`src/rtl/d_input_debouncer.sv`:
```
// Input conditioner for the d_flipflop D pin: 2-flop synchroniser plus counter-qualified stability FSM.
// Optional registered edge pulses on rise/fall are enabled by defining DEBOUNCE_EDGE_PULSE_EN.
module d_input_debouncer #(
    parameter int STABLE_CYCLES = 4,
    parameter int CNT_W         = 3
) (
    input  logic clk,
    input  logic reset,
    input  logic din,
    output logic dout,
    output logic busy,
    output logic rise,
    output logic fall
);

    typedef enum logic [1:0] {
        IDLE_LOW   = 2'd0,
        CHECK_HIGH = 2'd1,
        IDLE_HIGH  = 2'd2,
        CHECK_LOW  = 2'd3
    } state_t;

    localparam logic [CNT_W-1:0] CNT_LAST = CNT_W'(STABLE_CYCLES - 1);
    localparam logic [CNT_W-1:0] CNT_ONE  = CNT_W'(1);

    logic             sync1;
    logic             sync2;
    state_t           state;
    state_t           state_next;
    logic [CNT_W-1:0] cnt;
    logic [CNT_W-1:0] cnt_next;
    logic             dout_next;
    logic             busy_next;

    // din is only ever seen through sync2 so metastability never reaches the FSM
    always_ff @(posedge clk or negedge reset) begin
        if (!reset) begin
            sync1 <= 1'b0;
            sync2 <= 1'b0;
        end else begin
            sync1 <= din;
            sync2 <= sync1;
        end
    end

    always_ff @(posedge clk or negedge reset) begin
        if (!reset) begin
            state <= IDLE_LOW;
            cnt   <= '0;
            dout  <= 1'b0;
            busy  <= 1'b0;
        end else begin
            state <= state_next;
            cnt   <= cnt_next;
            dout  <= dout_next;
            busy  <= busy_next;
        end
    end

    // Entering a CHECK state counts as the first stable sample, so cnt starts at 1
    always_comb begin
        state_next = state;
        cnt_next   = cnt;
        dout_next  = dout;
        case (state)
            IDLE_LOW: begin
                if (sync2) begin
                    state_next = CHECK_HIGH;
                    cnt_next   = CNT_ONE;
                end
            end
            CHECK_HIGH: begin
                if (!sync2) begin
                    state_next = IDLE_LOW;
                    cnt_next   = '0;
                end else if (cnt == CNT_LAST) begin
                    state_next = IDLE_HIGH;
                    dout_next  = 1'b1;
                    cnt_next   = '0;
                end else begin
                    cnt_next   = cnt + CNT_ONE;
                end
            end
            IDLE_HIGH: begin
                if (!sync2) begin
                    state_next = CHECK_LOW;
                    cnt_next   = CNT_ONE;
                end
            end
            CHECK_LOW: begin
                if (sync2) begin
                    state_next = IDLE_HIGH;
                    cnt_next   = '0;
                end else if (cnt == CNT_LAST) begin
                    state_next = IDLE_LOW;
                    dout_next  = 1'b0;
                    cnt_next   = '0;
                end else begin
                    cnt_next   = cnt + CNT_ONE;
                end
            end
            default: begin
                state_next = IDLE_LOW;
                cnt_next   = '0;
                dout_next  = 1'b0;
            end
        endcase
        busy_next = (state_next == CHECK_HIGH) || (state_next == CHECK_LOW);
    end

`ifdef DEBOUNCE_EDGE_PULSE_EN
    // Pulses are registered alongside dout so they line up with its transition edge
    always_ff @(posedge clk or negedge reset) begin
        if (!reset) begin
            rise <= 1'b0;
            fall <= 1'b0;
        end else begin
            rise <= dout_next & ~dout;
            fall <= ~dout_next & dout;
        end
    end
`else
    assign rise = 1'b0;
    assign fall = 1'b0;
`endif

endmodule

```
`config.mk`:
```
export PLATFORM = ihp-sg13g2
export DESIGN_NAME = d_input_debouncer
export DESIGN_NICKNAME = d
export VERILOG_FILES = /design/src/rtl/d_input_debouncer.sv
export SDC_FILE = /design/constraint.sdc
export NUM_CORES = 1
export LEC_CHECK = 0
export ABC_AREA = 1
export BUFFER_PORTS_ARGS = -buffer_cell sg13g2_buf_1
export CAP_MARGIN = 20
export CORE_AREA = 18 18 81 84
export DETAILED_ROUTE_END_ITERATION = 6
export DIE_AREA = 0 0 99 102
export GPL_ROUTABILITY_DRIVEN = 0
export GPL_TIMING_DRIVEN = 0
export PLACE_DENSITY = 0.33
export SLEW_MARGIN = 25
export SYNTH_ARGS = -nofsm -noshare
export SYNTH_HDL_FRONTEND = slang
export SYNTH_SLANG_ARGS = --single-unit
```
`constraint.sdc`:
```
create_clock -name clk -period 1 [get_ports clk]
set_input_delay 0.05 -clock clk [delete_from_list [all_inputs] [get_ports clk]]
set_output_delay 0.05 -clock clk [all_outputs]
set_load 0.03 [all_outputs]
```
# Word-level counts from Yosys, hierarchy flattened
# Index checks and enable logic that the tools add are counted.
# Widths: inputs -> output; s select.
# word_totals
register_bits	9
latch_bits	0
ram_bits	0
romBits	0
word_cells	42
memories	0
# classes
n_addsub	1
mul	0
div	0
order_cmp	0
n_eq_ne	12
n_shift	0
muxes	18
bitwise	0
n_reduce_logical	5
# ops
op	n
$mux 3	5
$mux 2	6
$ne 2x2->1 const B	6
$pmux 3 s4	1
$pmux 2 s4	1
$eq 2x2->1 const B	3
$reduce_and 5->1	1
$eq 2x1->1 const B	2
$mux 1	4
$add 3x1->3 const B	1
$eq 3x2->1 const B	1
$logic_not 2->1	1
$pmux 1 s2	1
$reduce_and 2->1	1
$reduce_bool 2->1	1
$logic_or 1x1->1	1

# Logic depth before layout (Yosys ltp)
# logic_depth
ltp_word	6
ltp_mapped	6
ltp_nobuf	6

# Least setup slack after synthesis
# OpenSTA, ideal clock, no wires.
# synth_timing
kind	register to register
start	reg busy (netlist name)
end	reg dout
setup_time_ps	120
arrival_time_ps	580
path_slack_ps	300
path_stages_with_launch	6
n_path_buf	0
cell_sequence	dfrbpq_1 nand2_2 nor2_2 nand2_1 nand2_1 nand2_1
# synth_rtl
element	line_no	rtl
end signal, assigned	55	dout <= dout_next;
end, declared	10	output logic dout,

# Worst setup path after layout
# layout_timing
start	reg sync2
end	reg cnt[2]
# layout_between
elab_chain_cells	2
elab_cells_between_ends	6
cone_classes	eq/ne: 2; mux: 3; reduce/logical: 1
# layout_lines
element	line_no	rtl
start, declared	27	logic sync2;
start signal, assigned	42	sync2 <= sync1;
$mux 3, or another cell as far along	91	if (sync2) begin
$pmux 3 s4 or $reduce_and 2->1 (tied branches)	--	
end signal, assigned	54	cnt <= cnt_next;
end, declared	30	logic [CNT_W-1:0] cnt;
# Several ways; a longest one is shown, not always the timed one.
# A chain may end at the register's enable or synchronous reset.

==> metrics <==
achievable frequency 1456 MHz; global-route wire length before repair 1497 microns; Slowest-stage cell, CP dfrbpq_1; Pwr Total 0.9414 mW; Seq/Total Area, Yosys 61.54%; CP Cell Sequence xnor2_1 -> nand3_1 -> nand2_1; CTS buffer count 3; WL final 842 microns; chip width 99 microns; Metal4 Track Usage GR 0%; hpwl dp 665.7 microns; Ys Warns 1; VDD IR max 3.691 mV; Sink Count 8; initial antenna violation count 0; TNS Setup 0 ns; floorplan row count 17; Nets 51; CTS Root Cell buf_2; routed vias 242; placed cell areas 673.1 sq um; synthesized area per cell 17.21 sq um; DR vias/cell 5.261; drt pass-1 iters 2; Slew headroom 91.25%; r2r setup slk 0.31 ns; Critical Path RT 1.03 ns; largest net degree at the start of global routing 9; Final min period 0.6868 ns; critical path arrival 0.72 ns; max-cap viol count 0; DRC errors left 0; Syn-to-layout area delta 12.54%; Least-Margin Pin Slew 0.2194 ns; Worst-path clk slew 0.04 ns; Clock Skew 0.0006329 ns; Layout fillers 296; Die H 102 microns; Hold Path Class reg -> reg; number of I/O pins 7; Distinct cells, synth 15; P per Cell Area 1314 nW/um^2; Detail Route Antenna Nets 0; maximum buffer depth of the clock tree 2; Crit Path Category reg -> reg; max-fanout violation count 0; Final Hold Vio Count 0; startpoint class of the critical path flop; unrepaired setup endpoints after global routing false; drt first-iter violations 36; Metal4 wire length 0 microns; max-slew violation count 0; routed length on Metal3 366 microns; GR Layer Usage Metal2 3.949%; Crit. End Element flop; period utilisation layout 68.68%; share of cells above drive strength 1 15.22%; CTS resizes 0; Starting Density 15.88%; status finished, final reports clean; Overflow after GRT 0; H-tree depth 1; Yosys reg bits 8; leakage 206.2 nW; vias in the first global route 253; Crit path largest cell delay 0.23 ns; GRT Overall Usage 1.564%; Post-Syn Area 636.9 sq um; final count of negative-setup-slack endpoints 0; critical path peak fanout 4; wl on Metal2 476 microns; # Taps 0; Core ar. 4010 sq um; GRT Metal3 Usage 2.453%; CTS tree done; n_diodes 0; port bufs 4; post-route cell area 716.7 sq um; clock latency at the later pin of the worst-skew pair 0.15 ns; total die area 10,100 sq um; drt wl/cell 18.30 microns; post-synthesis cell count 37; Min Hold Slack 0.1983 ns; # Post-CTS Setup Buffers 0; most crowded layer after global routing Metal2
## state kept, by name, summed over array words and instances (netlist names)
| register | flops |
|---|---|
| busy | 1 |
| cnt | 3 |
| sync1 | 1 |
| dout | 1 |
| state | 1 |
| sync2 | 1 |
## power by group
group	internal, mW	switching (mW)
combinational	0.0772	0.142
clock	0.0592	0.0640
sequential	0.556	0.0436
total	0.692	0.249
## kinds of logic (layout without fill, tap and decap cells)
family	count (synthesis)	count (layout)	share of synthesized area (%)
compound gates	3	3	4.274
xor+xnor	2	2	4.558
buf+inv	7	15	6.838
flops	8	8	61.54
other cells	1	2	1.140
simple gates	16	16	21.65
## cell usage after synthesis (all sizes together)
library cell / number / area share, %
dfrbpq: 8 / 62
nand2: 8 / 10
inv: 5 / 4.6
nand3: 5 / 7.1
a21oi: 2 / 2.8
buf: 2 / 2.3
nor2: 2 / 2.8
nand2b: 1 / 1.4
o21ai: 1 / 1.4
tielo: 1 / 1.1
xnor2: 1 / 2.3
xor2: 1 / 2.3
## through the flow
stage	instances	util, %	setup WS (ns)
6_report	46	17.87	0.3132
5_1_grt	46	17.87	0.2267
4_1_cts	46	17.87	0.3088
3_5_place_dp	42	16.79	0.3268
3_3_place_gp	42	16.79	0.3207
2_1_floorplan	38	-	0.2996
## worst max-delay path: cells and delay by family (launching register included)
kind	cells	cell delay [ns]
xor gates and xnor gates	1	0.18
DFF	1	0.23
and+or+nand+nor	2	0.16
## path summary, 6_finish.rpt
path                       start       end  cells past startpoint
max                        sync2    cnt[2]                      3
min                        sync1     sync2                      0
max reg2reg                sync2    cnt[2]                      3
min reg2reg                sync1     sync2                      0
max in group asynchronous  reset  state[1]                      1
min in group asynchronous  reset     sync1                      1
## repair_timing
action,in CTS,in global routing
endpoints found under the hold margin,1,0
endpoints found under the setup margin,0,0
hold buffers,1,0
## routing by layer
| metal | vias up | part of all wire, % |
|---|---|---|
| Metal3 | 0 | 43 |
| Metal4 | 0 | 0 |
| Metal5 | - | 0 |
| Metal2 | 106 | 57 |
| Metal1 | 136 | - |
## cells in the final DEF, fill, tap and decap left out, drive strengths merged
cell type,Yosys,final
xnor2,1,1
xor2,1,1
nand2,8,8
tielo,1,2
dfrbpq,8,8
o21ai,1,1
a21oi,2,2
nand3,5,5
inv,5,5
nor2,2,2
dlygate4sd3,0,1
nand2b,1,1
buf,2,9
## cell type report
type,instances,area (sq um),share of cell area [%]
plain buffers,2,14.52,2.025
clock buffers,3,27.22,3.797
inverters,5,29.03,4.051
multi-input cells,21,194.1,27.09
flip-flops and latches,8,391.9,54.68
tie cells,2,14.52,2.025
repair buffers,5,45.36,6.329
No activity file was read; power rests on OpenSTA's default activity.
